==> src/rtl/mem_access_unit_pkg.sv <==
// ---------------------------------------------------------------------------
// mem_pkg : shared MemOp codes, FSM encoding and byte-enable constants
// Revision : 1.0
// ---------------------------------------------------------------------------
`default_nettype none

package mem_pkg;

  typedef enum logic [2:0] {
    OP_LW  = 3'b000,
    OP_LH  = 3'b001,
    OP_LHU = 3'b010,
    OP_LB  = 3'b011,
    OP_LBU = 3'b100,
    OP_SW  = 3'b101,
    OP_SH  = 3'b110,
    OP_SB  = 3'b111
  } mem_op_e;

  typedef enum logic [1:0] {
    ST_IDLE = 2'd0,
    ST_REQ  = 2'd1,
    ST_WAIT = 2'd2,
    ST_RESP = 2'd3
  } state_e;

  localparam logic [3:0] BE_WORD    = 4'b1111;
  localparam logic [3:0] BE_HALF_LO = 4'b0011;
  localparam logic [3:0] BE_HALF_HI = 4'b1100;
  localparam logic [3:0] BE_BYTE0   = 4'b0001;
  localparam logic [3:0] BE_NONE    = 4'b0000;

  function automatic logic is_store(mem_op_e op);
    return (op == OP_SW) || (op == OP_SH) || (op == OP_SB);
  endfunction

  function automatic logic is_misaligned(mem_op_e op, logic [1:0] lo);
    case (op)
      OP_LW, OP_SW:         return lo != 2'b00;
      OP_LH, OP_LHU, OP_SH: return lo[0];
      default:              return 1'b0;
    endcase
  endfunction

endpackage

`default_nettype wire

==> src/rtl/mem_access_unit_if.sv <==
// ---------------------------------------------------------------------------
// mem_access_unit_if : word-wide memory bus between access unit and memory
// Revision : 1.0
// ---------------------------------------------------------------------------
`default_nettype none

interface mem_access_unit_if #(
  parameter int ADDR_W = 32
);
  logic              bus_req;
  logic              bus_we;
  logic [ADDR_W-1:0] bus_addr;
  logic [3:0]        bus_be;
  logic [31:0]       bus_wdata;
  logic              bus_gnt;
  logic              bus_rvalid;
  logic [31:0]       bus_rdata;

  modport master (
    output bus_req, bus_we, bus_addr, bus_be, bus_wdata,
    input  bus_gnt, bus_rvalid, bus_rdata
  );

  modport slave (
    input  bus_req, bus_we, bus_addr, bus_be, bus_wdata,
    output bus_gnt, bus_rvalid, bus_rdata
  );
endinterface

`default_nettype wire

==> src/rtl/mem_access_unit_load_ext.sv <==
// ---------------------------------------------------------------------------
// load_ext : selects byte/halfword lane of a bus word and sign/zero extends
// Revision : 1.0
// ---------------------------------------------------------------------------
`default_nettype none

module load_ext
  import mem_pkg::*;
(
  input  logic [31:0] word,
  input  mem_op_e     mem_op,
  input  logic [1:0]  lane,
  output logic [31:0] result
);

  logic [7:0]  byte_sel;
  logic [15:0] half_sel;

  always_comb begin
    byte_sel = word[{lane, 3'b000} +: 8];
    half_sel = lane[1] ? word[31:16] : word[15:0];
    result   = '0;
    case (mem_op)
      OP_LW:   result = word;
      OP_LH:   result = {{16{half_sel[15]}}, half_sel};
      OP_LHU:  result = {16'h0000, half_sel};
      OP_LB:   result = {{24{byte_sel[7]}}, byte_sel};
      OP_LBU:  result = {24'h000000, byte_sel};
      default: result = '0;
    endcase
  end

endmodule

`default_nettype wire

==> src/rtl/mem_access_unit.sv <==
// ---------------------------------------------------------------------------
// mem_access_unit : MEM-stage load/store unit driving a req/gnt/rvalid bus
// Optional alignment trap enabled by defining MEM_ALIGN_CHECK_EN
// Revision : 1.0
// ---------------------------------------------------------------------------
`default_nettype none

module mem_access_unit
  import mem_pkg::*;
#(
  parameter int ADDR_W = 32
) (
  input  logic              clk,
  input  logic              reset,
  input  logic              req_valid,
  output logic              req_ready,
  input  logic [2:0]        MemOp,
  input  logic [ADDR_W-1:0] addr,
  input  logic [31:0]       wdata,
  output logic              rsp_valid,
  output logic [31:0]       rdata,
  output logic              busy,
  output logic              exc,
  mem_access_unit_if.master bus
);

  state_e            state_q, state_d;
  mem_op_e           op_q, op_d;
  logic [ADDR_W-1:0] addr_q, addr_d;
  logic [31:0]       wdata_q, wdata_d;
  logic [31:0]       rdata_q, rdata_d;
  logic              exc_q, exc_d;

  logic              misalign;
  logic              in_req;
  logic [31:0]       load_word;
  logic [3:0]        be_calc;
  logic [31:0]       wdata_calc;

`ifdef MEM_ALIGN_CHECK_EN
  assign misalign = is_misaligned(mem_op_e'(MemOp), addr[1:0]);
`else
  assign misalign = 1'b0;
`endif

  load_ext u_load_ext (
    .word   (bus.bus_rdata),
    .mem_op (op_q),
    .lane   (addr_q[1:0]),
    .result (load_word)
  );

  always_ff @(posedge clk) begin
    if (reset) begin
      state_q <= ST_IDLE;
      op_q    <= OP_LW;
      addr_q  <= '0;
      wdata_q <= '0;
      rdata_q <= '0;
      exc_q   <= 1'b0;
    end else begin
      state_q <= state_d;
      op_q    <= op_d;
      addr_q  <= addr_d;
      wdata_q <= wdata_d;
      rdata_q <= rdata_d;
      exc_q   <= exc_d;
    end
  end

  // Misaligned accesses bypass the bus entirely and report straight from IDLE.
  always_comb begin
    state_d = state_q;
    op_d    = op_q;
    addr_d  = addr_q;
    wdata_d = wdata_q;
    rdata_d = rdata_q;
    exc_d   = exc_q;
    case (state_q)
      ST_IDLE: begin
        if (req_valid) begin
          op_d    = mem_op_e'(MemOp);
          addr_d  = addr;
          wdata_d = wdata;
          exc_d   = misalign;
          state_d = misalign ? ST_RESP : ST_REQ;
        end
      end
      ST_REQ: begin
        if (bus.bus_gnt) begin
          state_d = is_store(op_q) ? ST_RESP : ST_WAIT;
        end
      end
      ST_WAIT: begin
        if (bus.bus_rvalid) begin
          rdata_d = load_word;
          state_d = ST_RESP;
        end
      end
      ST_RESP: state_d = ST_IDLE;
      default: state_d = ST_IDLE;
    endcase
  end

  always_comb begin
    be_calc    = BE_NONE;
    wdata_calc = '0;
    case (op_q)
      OP_SW: begin
        be_calc    = BE_WORD;
        wdata_calc = wdata_q;
      end
      OP_SH: begin
        be_calc    = addr_q[1] ? BE_HALF_HI : BE_HALF_LO;
        wdata_calc = {2{wdata_q[15:0]}};
      end
      OP_SB: begin
        be_calc    = BE_BYTE0 << addr_q[1:0];
        wdata_calc = {4{wdata_q[7:0]}};
      end
      default: be_calc = BE_WORD;
    endcase
  end

  // Bus outputs are zero outside REQ so they idle at their reset values.
  assign in_req        = (state_q == ST_REQ);
  assign bus.bus_req   = in_req;
  assign bus.bus_we    = in_req & is_store(op_q);
  assign bus.bus_addr  = in_req ? {addr_q[ADDR_W-1:2], 2'b00} : '0;
  assign bus.bus_be    = in_req ? be_calc : BE_NONE;
  assign bus.bus_wdata = in_req ? wdata_calc : '0;

  assign req_ready = (state_q == ST_IDLE);
  assign busy      = (state_q != ST_IDLE);
  assign rsp_valid = (state_q == ST_RESP);
  assign exc       = rsp_valid & exc_q;
  assign rdata     = (rsp_valid && (is_store(op_q) || exc_q)) ? '0 : rdata_q;

endmodule

`default_nettype wire

==> src/flat_wrapper.sv <==
// flat-port wrapper written by rule: the top's interface ports become plain ports
module mem_access_unit_flat import mem_pkg::*;
#(
  parameter int ADDR_W = 32
)
  (clk, reset, req_valid, req_ready, MemOp, addr, wdata, rsp_valid, rdata, busy, exc, bus_bus_req, bus_bus_we, bus_bus_addr, bus_bus_be, bus_bus_wdata, bus_bus_gnt, bus_bus_rvalid, bus_bus_rdata);
  mem_access_unit_if #(.ADDR_W(ADDR_W)) bus_i ();
  input  logic clk;
  input  logic reset;
  input  logic req_valid;
  output logic req_ready;
  input  logic [2:0] MemOp;
  input  logic [ADDR_W-1:0] addr;
  input  logic [31:0] wdata;
  output logic rsp_valid;
  output logic [31:0] rdata;
  output logic busy;
  output logic exc;
  output wire logic [$bits(bus_i.bus_req)-1:0] bus_bus_req;
  output wire logic [$bits(bus_i.bus_we)-1:0] bus_bus_we;
  output wire logic [$bits(bus_i.bus_addr)-1:0] bus_bus_addr;
  output wire logic [$bits(bus_i.bus_be)-1:0] bus_bus_be;
  output wire logic [$bits(bus_i.bus_wdata)-1:0] bus_bus_wdata;
  input wire logic [$bits(bus_i.bus_gnt)-1:0] bus_bus_gnt;
  input wire logic [$bits(bus_i.bus_rvalid)-1:0] bus_bus_rvalid;
  input wire logic [$bits(bus_i.bus_rdata)-1:0] bus_bus_rdata;
  assign bus_bus_req = bus_i.bus_req;
  assign bus_bus_we = bus_i.bus_we;
  assign bus_bus_addr = bus_i.bus_addr;
  assign bus_bus_be = bus_i.bus_be;
  assign bus_bus_wdata = bus_i.bus_wdata;
  assign bus_i.bus_gnt = bus_bus_gnt;
  assign bus_i.bus_rvalid = bus_bus_rvalid;
  assign bus_i.bus_rdata = bus_bus_rdata;
  mem_access_unit #(.ADDR_W(ADDR_W)) u_core (.clk(clk), .reset(reset), .req_valid(req_valid), .req_ready(req_ready), .MemOp(MemOp), .addr(addr), .wdata(wdata), .rsp_valid(rsp_valid), .rdata(rdata), .busy(busy), .exc(exc), .bus(bus_i));
endmodule
==> config.mk <==
export PLATFORM = asap7
export DESIGN_NAME = mem_access_unit_flat
export DESIGN_NICKNAME = d
export VERILOG_FILES = /design/src/rtl/mem_access_unit_pkg.sv /design/src/rtl/mem_access_unit_if.sv /design/src/rtl/mem_access_unit_load_ext.sv /design/src/rtl/mem_access_unit.sv /design/src/flat_wrapper.sv
export SDC_FILE = /design/constraint.sdc
export NUM_CORES = 1
export LEC_CHECK = 0
export ABC_AREA = 1
export BUFFER_PORTS_ARGS = -buffer_cell BUFx2_ASAP7_75t_R
export CAP_MARGIN = 10
export CORE_ASPECT_RATIO = 1.4
export CORE_MARGIN = 1.2
export CORE_UTILIZATION = 49
export CORNER = TC
export CTS_BUF_LIST = BUFx8_ASAP7_75t_R
export DETAILED_ROUTE_END_ITERATION = 12
export GPL_TIMING_DRIVEN = 0
export PLACE_DENSITY_LB_ADDON = 0.3
export SYNTH_ARGS = -nofsm -noshare
export SYNTH_HDL_FRONTEND = slang
export SYNTH_SLANG_ARGS = --single-unit
==> constraint.sdc <==
# times in ps, capacitances in fF
create_clock -name clk -period 210 [get_ports clk]
set_input_delay 21 -clock clk [delete_from_list [all_inputs] [get_ports clk]]
set_output_delay 21 -clock clk [all_outputs]
set_load 1 [all_outputs]
==> flow_metrics.py, run 1 <==
metrics = {
    "status": {
        "status": "finished with violations",
        "failed_checks": "negative setup slack",
    },
    "timing": {
        "slew_headroom": 0.7450,
        "rsz0062_at_grt": "yes",
        "fmax_ghz": 3.394,
        "setup_viol": 202,
        "min_period_ps": 294.6,
        "hold_viol_final": 0,
        "slew_violations": 0,
        "clock_skew_ps": 4.218,
        "tightest_slew_ps": 81.59,
        "post-route-period-util": 1.403,
        "setup_slack_ps": -84.64,
    },
    "yosys": {
        "netlist_area_um2": 91.29,
        "synth_cell_types": 28,
        "synth_cells": 799,
        "seq_area_frac_synth": 0.3226,
        "syn_area_per_cell_um2": 0.1142,
        "synth_top_area_share": 0.3226,
        "yosysMostFrequentCell": "INVx1",
        "ys_seq_elements": 101,
        "synth_common_cells": "INVx1 (133), DFFHQNx1 (101), NOR2x1 (87), AO21x1 (77), NAND2x1 (60)",
        "async_flop_share": 0,
        "yosys_most_used_dff": "DFFHQNx1",
        "ys.warnings.count": 1,
        "yosys-top-cells-area": "DFFHQNx1 (32%), NOR2x1 (8.3%), AO21x1 (7.4%)",
        "synth_top_area_cell": "DFFHQNx1",
    },
    "clock_network": {
        "h-tree-depth": 3,
        "clkTransAtPathRegs_ps": 19,
        "cts_buffers": 9,
        "clockRootBuffer": "BUFx8",
        "clockBufferDepth": 2,
        "cts_tree": "done",
        "cts_num_sinks": 101,
        "clkLatencyLatePin_ps": 57,
    },
    "global_route": {
        "grt_util_all_layers": 0.1204,
        "grt_max_degree": 17,
        "grt_pass1_vias": 7799,
        "overflow": 0,
        "grt_pass1_wl_mm": 3.930,
    },
    "layout": {
        "fin_nets": 1203,
        "n_fill_cell": 946,
        "antenna_cells": 0,
        "regArea_um2": 29.45,
        "multiInputGateArea_um2": 52.42,
        "fin_cells": 1221,
        "drive_gt1_frac": 0.4841,
        "area_growth_pct": 44.99,
    },
    "worst_setup_path": {
        "worstSetupPathType": "reg2out",
        "cp-end-kind": "output pin",
        "cp_common_cell": "BUFx6f",
        "path_cells": "BUFx6f > INVx6 > AND3x4 > NAND2x2 > BUFx6f > NOR2x2 > AO21x1 > BUFx3",
        "worstPathArrival_ps": 274,
        "critPathMaxStageDelay_ps": 56,
        "worst_path_max_delay_cell": "DFFHQNx1",
        "cp-start-kind": "register",
        "cp.required_ps": 189,
        "crit_fanout": 5,
    },
    "pwr": {
        "peakVddDrop_mv": 4.870,
        "p_leak_nw": 145.4,
        "powerDensity_nw_per_um2": 13240,
        "power_mw": 1.753,
    },
    "routing": {
        "wl_m4_um": 271,
        "drt-pass1-iter-count": 4,
        "drt-initial-drc-count": 87,
        "route.detailed.drc": 0,
        "wl_m2_um": 815,
        "post_drt_wl_per_cell_um": 2.160,
        "vias": 8067,
        "m3WireLength_mm": 1.403,
        "ant_nets": 0,
        "wl_mm": 2.637,
        "vias_per_cell": 6.607,
    },
    "placement": {
        "dp.cells": 1124,
        "gp_congestion": 0.5414,
        "dp_hpwl_mm": 1.881,
        "io_buffers": 205,
    },
    "floorplanning": {
        "ios": 210,
        "die-width_um": 13.94,
        "start_util": 0.5006,
        "rows": 59,
        "die_area_um2": 258.5,
        "die_h_um": 18.55,
        "core_um2": 182.4,
    },
    "min_path": {
        "hold_path.class": "in2reg",
    },
    "job": {
        "maxCapViolations": 0,
    },
}
-- routing by layer --
layer	track usage	vias up	part of all wire
M3	0.2705	552	0.53
M7	0	-	0
M4	0.04326	138	0.10
M1	-	3157	-
M6	0	0	0
M2	0.2215	4220	0.31
M5	0.04766	0	0.055
-- critical path: cells and delay by family (launching register included) --
kind                   cells  cell delay, ps
AOI/OAI and AO/OA          1              25
DFF                        1              56
and+or+nand+nor            3              52
buffers and inverters      4              79
-- report_power, final --
part	switching (mW)	total, mW	internal [mW]
clock network	0.213	0.387	0.174
logic	0.333	0.699	0.365
registers	0.0269	0.667	0.640
total	0.573	1.75	1.18
-- registers in the layout, indices dropped and copies added, names as in the netlist --
| signal | cells |
|---|---|
| u_core.rdata_q | 32 |
| u_core.op_q | 3 |
| u_core.addr_q | 32 |
| u_core.wdata_q | 32 |
| u_core.state_q | 2 |
-- timing repair --
item                                    CTS  global route
hold buffers                              2             8
resized for setup                       195            90
cloned                                   22             3
endpoints found under the setup margin  200           202
pin swaps                                27            20
endpoints found under the hold margin     2             8
setup buffers                            44             9
-- per-stage QoR --
step	TNS [ps]	util	setup WS [ps]	hold slack, ps	area (um2)
after floorplan	-448.3	-	-17.18	30.17	93.15
after global placement	-3590	0.6116	-47.49	50.38	111.5
after detailed placement	-3637	0.6116	-46.21	51.59	111.5
after CTS	-12388	0.6994	-81.99	0.2022	127.5
after global routing	-14768	0.7258	-91.69	0.5930	132.4
final	-13476	0.7258	-84.64	0.8824	132.4
-- path summary, 6_finish.rpt --
check / startpoint / endpoint / slack [ps] / cells after the start
min: wdata[19] / u_core.wdata_q[19] / 0.9 / 3
max: u_core.op_q[0] / bus_bus_wdata[20] / -85 / 8
min reg2reg: u_core.rdata_q[23] / u_core.rdata_q[23] / 68 / 2
max reg2reg: u_core.state_q[0] / u_core.wdata_q[11] / -79 / 10
-- final cells by class --
type | count | share of cell area
tap | 118 | 0.02600
sequential | 101 | 0.2225
tie | 3 | 0.0009914
clock inverter | 5 | 0.003305
inverter | 140 | 0.05045
timing repair buffer | 287 | 0.2116
clock buffer | 10 | 0.01322
buffer | 66 | 0.07590
multi-input combinational | 491 | 0.3960
-- layout by cell type (no fill, tap or decap), drive strengths merged --
master	instances
BUF	363
INV	145
DFFHQN	101
NOR2	91
AO21	77
NAND2	64
OA211	50
AOI21	47
AND3	42
AND2	41
OAI21	36
OAI22	16
OA21	16
AOI22	8
TIELO	3
NOR3	1
NAND3	1
OR3	1
-- logic make-up (layout without fill, tap and decap cells) --
| family | Yosys count | in the layout | synth area share |
|---|---|---|---|
| other cells | 1 | 3 | 0.0004792 |
| flops | 101 | 101 | 0.3226 |
| simple gates | 239 | 241 | 0.2378 |
| compound gates | 250 | 250 | 0.3000 |
| buf+inv | 208 | 508 | 0.1391 |
No activity file was read; power rests on OpenSTA's default activity.
==> inputs of run 2 (changes only) <==
--- a/config.mk
+++ b/config.mk
@@ -10,7 +10,7 @@
 export CAP_MARGIN = 10
 export CORE_ASPECT_RATIO = 1.4
 export CORE_MARGIN = 1.2
-export CORE_UTILIZATION = 49
+export CORE_UTILIZATION = 50
 export CORNER = TC
 export CTS_BUF_LIST = BUFx8_ASAP7_75t_R
 export DETAILED_ROUTE_END_ITERATION = 12
@@ -18,4 +18,6 @@
 export PLACE_DENSITY_LB_ADDON = 0.3
 export SYNTH_ARGS = -nofsm -noshare
 export SYNTH_HDL_FRONTEND = slang
+export SYNTH_HIERARCHICAL = 1
+export SYNTH_MINIMUM_KEEP_SIZE = 0
 export SYNTH_SLANG_ARGS = --single-unit
==> flow_metrics.py, run 2 <==
metrics = {
    "job": {
        "maxCapViolations": 0,
    },
    "timing": {
        "hold_viol_final": 0,
        "post-route-period-util": 1.397,
        "tightest_slew_ps": 64.56,
        "rsz0062_at_grt": "yes",
        "clock_skew_ps": 3.919,
        "setup_viol": 202,
        "slew_violations": 0,
        "fmax_ghz": 3.409,
        "min_period_ps": 293.4,
        "slew_headroom": 0.7983,
        "setup_slack_ps": -83.38,
    },
    "routing": {
        "drt-initial-drc-count": 79,
        "route.detailed.drc": 0,
        "drt-pass1-iter-count": 4,
        "ant_nets": 0,
        "vias": 8553,
        "post_drt_wl_per_cell_um": 2.119,
        "wl_mm": 2.825,
        "vias_per_cell": 6.416,
    },
    "global_route": {
        "grt_pass1_vias": 8379,
        "grt_pass1_wl_mm": 4.192,
        "grt_max_degree": 21,
        "grt_util_all_layers": 0.1187,
        "overflow": 0,
    },
    "floorplanning": {
        "start_util": 0.5136,
        "die_h_um": 19.25,
        "rows": 61,
        "die_area_um2": 277.9,
        "die-width_um": 14.44,
        "ios": 210,
        "core_um2": 197.4,
    },
    "yosys": {
        "seq_area_frac_synth": 0.2904,
        "yosysMostFrequentCell": "AOI21x1",
        "async_flop_share": 0,
        "syn_area_per_cell_um2": 0.1213,
        "synth_top_area_cell": "DFFHQNx1",
        "yosys-top-cells-area": "DFFHQNx1 (29%), AOI21x1 (17%), NAND2x1 (10%)",
        "synth_top_area_share": 0.2904,
        "synth_common_cells": "AOI21x1 (148), NAND2x1 (121), DFFHQNx1 (101), INVx1 (93), NOR2x1 (87)",
        "netlist_area_um2": 101.4,
        "synth_cell_types": 28,
        "synth_cells": 836,
        "ys_seq_elements": 101,
        "ys.warnings.count": 34,
        "yosys_most_used_dff": "DFFHQNx1",
    },
    "layout": {
        "layout_commonest_cell": "BUFx2",
        "n_fill_cell": 841,
        "mostFrequentLayoutCells": "BUFx2 (200), AOI21x1 (148), BUFx3 (133)",
        "fin_cells": 1333,
        "area_growth_pct": 47.89,
        "reg.largest.list": "u_core/addr_q x32, u_core/rdata_q x32, u_core/wdata_q x32",
        "final_cell_area_um2": 150.0,
        "antenna_cells": 0,
        "drive_gt1_frac": 0.5029,
        "fin_nets": 1310,
    },
    "clock_network": {
        "clkLatencyLatePin_ps": 57,
        "cts_num_sinks": 101,
        "h-tree-depth": 3,
        "cts_buffers": 9,
        "clockBufferDepth": 2,
        "cts_tree": "done",
        "clockRootBuffer": "BUFx8",
        "clkTransAtPathRegs_ps": 22,
    },
    "pwr": {
        "powerDensity_nw_per_um2": 13160,
        "peakVddDrop_mv": 5.734,
        "p_leak_nw": 157.7,
        "power_mw": 1.974,
    },
    "worst_setup_path": {
        "worstSetupPathType": "reg2out",
        "path_delay_family": "flip-flops",
        "critPathMaxStageDelay_ps": 75,
        "reg2reg_from": "u_core/op_q[1]",
        "path_cells": "NOR2x2 > BUFx6f > NAND2x2 > NOR2x1 > NOR2x1 > AOI21x1 > BUFx3",
        "cp_common_cell": "NOR2x1",
        "cp-end-kind": "output pin",
        "startpoint": "u_core/op_q[1]",
        "crit_fanout": 5,
        "worst_path_max_delay_cell": "DFFHQNx2",
        "path_buf_inv": 2,
        "cp-start-kind": "register",
        "cp.required_ps": 189,
        "worstPathArrival_ps": 272,
    },
    "status": {
        "failed_checks": "negative setup slack",
        "status": "finished with violations",
    },
    "min_path": {
        "hold_path.class": "in2reg",
        "min_from": "bus_bus_gnt",
    },
    "placement": {
        "dp_hpwl_mm": 1.912,
        "dpl_cell_area_um2": 120.9,
        "io_buffers": 205,
        "gp_congestion": 0.5538,
        "dp.cells": 1165,
    },
}
-- run 2: changes by cell type in the layout (fill, tap and decap cells not counted), sizes merged, moves of 22 or more --
cell,previous run,this run
AOI21,47,148
NAND3,1,26
AND2,41,11
OA211,50,0
OR2,0,33
INV,145,105
OAI21,36,14
NAND2,64,121
BUF,363,435
-- run 2: logic make-up after synthesis --
logic type,Yosys count,share of synthesized area
other,1,0.0004313
AND/OR/NAND/NOR,326,0.3336
flip-flops,101,0.2904
AO/OA/AOI/OAI,237,0.2510
buffers and inverters,171,0.1245
-- run 2: stage by stage --
stage / worst slack [ps] / hold slack [ps] / util / TNS [ps]
2_1_floorplan: -83.33 / 30.15 / - / -2506
6_report: -83.38 / 7.267 / 0.7596 / -11678
3_5_place_dp: -109.9 / 51.74 / 0.6125 / -5172
5_1_grt: -90.32 / 5.416 / 0.7596 / -13062
3_3_place_gp: -108.0 / 50.74 / 0.6125 / -5078
4_1_cts: -80.10 / 4.584 / 0.7424 / -10675
-- run 2: worst reg2reg max path, stage by stage (launching register included) --
cell and delay [ps]:
DFFHQNx2 75, BUFx6f 28, INVx5 10, BUFx12f 20, NOR2x2 19, NAND2x2 23, INVx4 20, BUFx12f 26
NAND2x2 21, NAND3x2 12, NAND2x1 14, AOI21x1 11
-- run 2: final cells by class --
type,count,area (um2),area share
tap,122,3.558,0.02372
clock inverter,7,1.648,0.01099
tie,3,0.1312,0.0008750
inverter,102,5.118,0.03412
sequential,101,29.48,0.1966
buffer,68,11.07,0.07379
clock buffer,9,1.575,0.01050
timing repair buffer,358,32.99,0.2200
multi-input combinational,563,64.40,0.4294
-- run 2: where the power goes --
group | internal (mW) | switching [mW]
logic | 0.427 | 0.437
registers | 0.640 | 0.0489
clock network | 0.175 | 0.246
total | 1.24 | 0.732
-- run 2: per-layer routing --
metal  up-vias  routed length (um)  GRT usage  share of wire
M1        3376                   -          -              -
M2        4599                 899     0.2152           0.32
M3         448                1545     0.2708           0.55
M4         130                 227    0.04160          0.080
M5           0                 152    0.04835          0.054
M6           0                   0          0              0
M7           -                   0          0              0
-- run 2: timing repair --
action / in CTS / in global routing
resized for setup: 273 / 67
endpoints found under the setup margin: 163 / 203
hold buffers: 69 / 0
setup buffers: 55 / 14
hold endpoints to repair: 69 / 0
pin swaps: 126 / 84
cloned: 16 / 4
-- run 2: path summary, 6_finish.rpt --
path	endpoint	slack, ps	cells after the start
max	bus_bus_wdata[30]	-83	7
min	u_core/state_q[1]	7	4
max reg2reg	u_core/rdata_q[10]	-74	11
min reg2reg	u_core/wdata_q[11]	53	1
==> inputs of run 3 (changes only) <==
--- a/config.mk
+++ b/config.mk
@@ -16,6 +16,7 @@
 export DETAILED_ROUTE_END_ITERATION = 12
 export GPL_TIMING_DRIVEN = 0
 export PLACE_DENSITY_LB_ADDON = 0.3
+export SETUP_SLACK_MARGIN = 30.0
 export SYNTH_ARGS = -nofsm -noshare
 export SYNTH_HDL_FRONTEND = slang
 export SYNTH_HIERARCHICAL = 1
==> constraint.sdc (replaced) <==
# times in ps, capacitances in fF
create_clock -name clk -period 240 [get_ports clk]
set_input_delay 24 -clock clk [delete_from_list [all_inputs] [get_ports clk]]
set_output_delay 24 -clock clk [all_outputs]
set_load 1 [all_outputs]
==> flow_metrics.py, run 3 (synthesis gave the netlist of run 2 again) <==
metrics = {
    "pwr": {
        "p_leak_nw": 150.1,
        "peakVddDrop_mv": 6.980,
        "powerDensity_nw_per_um2": 11380,
    },
    "global_route": {
        "grt_max_degree": 19,
        "grt_pass1_wl_mm": 3.946,
        "grt_pass1_vias": 8044,
        "overflow": 0,
        "grt_util_all_layers": 0.1105,
    },
    "layout": {
        "drive_gt1_frac": 0.4773,
        "layout_commonest_cell": "BUFx2",
        "mostFrequentLayoutCells": "BUFx2 (205), AOI21x1 (148), BUFx3 (115)",
        "fin_nets": 1289,
        "final_util": 0.7360,
        "antenna_cells": 0,
        "reg.largest.list": "u_core/addr_q x32, u_core/rdata_q x32, u_core/wdata_q x32",
        "area_growth_pct": 43.31,
    },
    "timing": {
        "post-route-period-util": 1.254,
        "tightest_slew_ps": 64.86,
        "setup_viol": 178,
        "fin_tns_setup_ps": -6544,
        "slew_headroom": 0.7973,
        "min_period_ps": 300.9,
        "clock_skew_ps": 4.559,
        "rsz0062_at_grt": "yes",
        "fmax_ghz": 3.323,
        "slew_violations": 0,
        "hold_viol_final": 0,
        "setup_slack_ps": -60.94,
    },
    "clock_network": {
        "cts_tree": "done",
        "clockRootBuffer": "BUFx8",
        "cts_num_sinks": 101,
        "clockBufferDepth": 2,
        "h-tree-depth": 3,
        "clkLatencyLatePin_ps": 58,
        "cts_buffers": 9,
        "clkTransAtPathRegs_ps": 22,
    },
    "routing": {
        "wl_mm": 2.740,
        "wl_m2_um": 878,
        "m3WireLength_mm": 1.455,
        "drt-initial-drc-count": 89,
        "post_drt_wl_per_cell_um": 2.088,
        "vias_per_cell": 6.342,
        "drt-pass1-iter-count": 4,
        "route.detailed.drc": 0,
        "wl_m4_um": 247,
        "ant_nets": 0,
        "vias": 8321,
    },
    "worst_setup_path": {
        "critPathMaxStageDelay_ps": 62,
        "reg2reg_from": "u_core/op_q[1]",
        "crit_fanout": 5,
        "cp-start-kind": "register",
        "worstSetupPathType": "reg2out",
        "path_buf_inv": 3,
        "cp_common_cell": "BUFx3",
        "worst_path_max_delay_cell": "DFFHQNx1",
        "startpoint": "u_core/op_q[2]",
        "cp-end-kind": "output pin",
        "path_delay_family": "buffers and inverters",
        "cp.required_ps": 216,
        "path_cells": "BUFx3 > NOR2x2 > BUFx6f > AND3x1 > NOR2x1 > AOI21x1 > BUFx3",
        "worstPathArrival_ps": 277,
    },
    "min_path": {
        "hold_path.class": "in2reg",
        "min_from": "wdata[30]",
    },
    "floorplanning": {
        "rows": 61,
        "start_util": 0.5136,
        "ios": 210,
        "die_h_um": 19.25,
        "core_um2": 197.4,
        "die_area_um2": 277.9,
        "die-width_um": 14.44,
    },
    "placement": {
        "gp_congestion": 0.5519,
        "io_buffers": 205,
        "dpl_worst_slack_ps": -80.14,
        "dp_hpwl_mm": 1.906,
    },
    "status": {
        "status": "finished with violations",
        "failed_checks": "negative setup slack",
    },
    "job": {
        "maxCapViolations": 0,
    },
}
-- run 3: repair_timing --
action	CTS	global route
cloned	8	10
setup endpoints to repair	164	202
resized for setup	190	90
hold buffers	65	0
pin swaps	27	64
setup buffers	35	13
hold endpoints to repair	66	0
-- run 3: metal layers --
layer	part of all wire	vias up	track usage
M1	-	3339	-
M3	0.53	505	0.2481
M7	0	-	0
M4	0.090	128	0.04471
M6	0	0	0
M5	0.058	0	0.04157
M2	0.32	4349	0.2028
-- run 3: report_power, final --
part / switching [mW] / total, mW / internal [mW]
logic: 0.359 / 0.703 / 0.344
registers: 0.0431 / 0.603 / 0.560
clock network: 0.201 / 0.348 / 0.147
total: 0.603 / 1.65 / 1.05
-- run 3: final timing paths --
check                                     endpoint  slack [ps]  cells past startpoint
worst min register to register   u_core/wdata_q[8]          52                      1
worst max register to register  u_core/rdata_q[16]         -53                     11
worst max-delay path             bus_bus_wdata[15]         -61                      7
worst min-delay path            u_core/wdata_q[30]           3                      4
-- run 3: per-stage QoR --
step                power [mW]  cells  hold slack, ps  instance area, um2
finish                   1.654   1312           3.485               145.3
global placement         1.130   1165           52.58               120.9
global route             1.698   1312           2.357               145.3
floorplan                1.032    838           33.15               102.4
detailed placement       1.133   1165           52.96               120.9
CTS                      1.569   1289          0.5694               138.8
-- run 3: area by class of cell --
type	count	area, um2
fill	896	52.12
tap	122	3.558
multi-input combinational	563	63.04
clock buffer	9	1.575
tie	3	0.1312
buffer	69	11.43
inverter	102	4.957
timing repair buffer	336	29.80
clock inverter	7	1.341
sequential	101	29.48
-- run 3: worst reg2reg max path: stages (launching register included) --
cell and delay (ps):
DFFHQNx2 74, BUFx3 30, INVx4 10, BUFx12f 20
INVx2 8, NAND3x1 21, OR2x2 30, BUFx12f 23
BUFx12f 25, NAND3x2 15, NAND2x1 17, AOI21x1 12
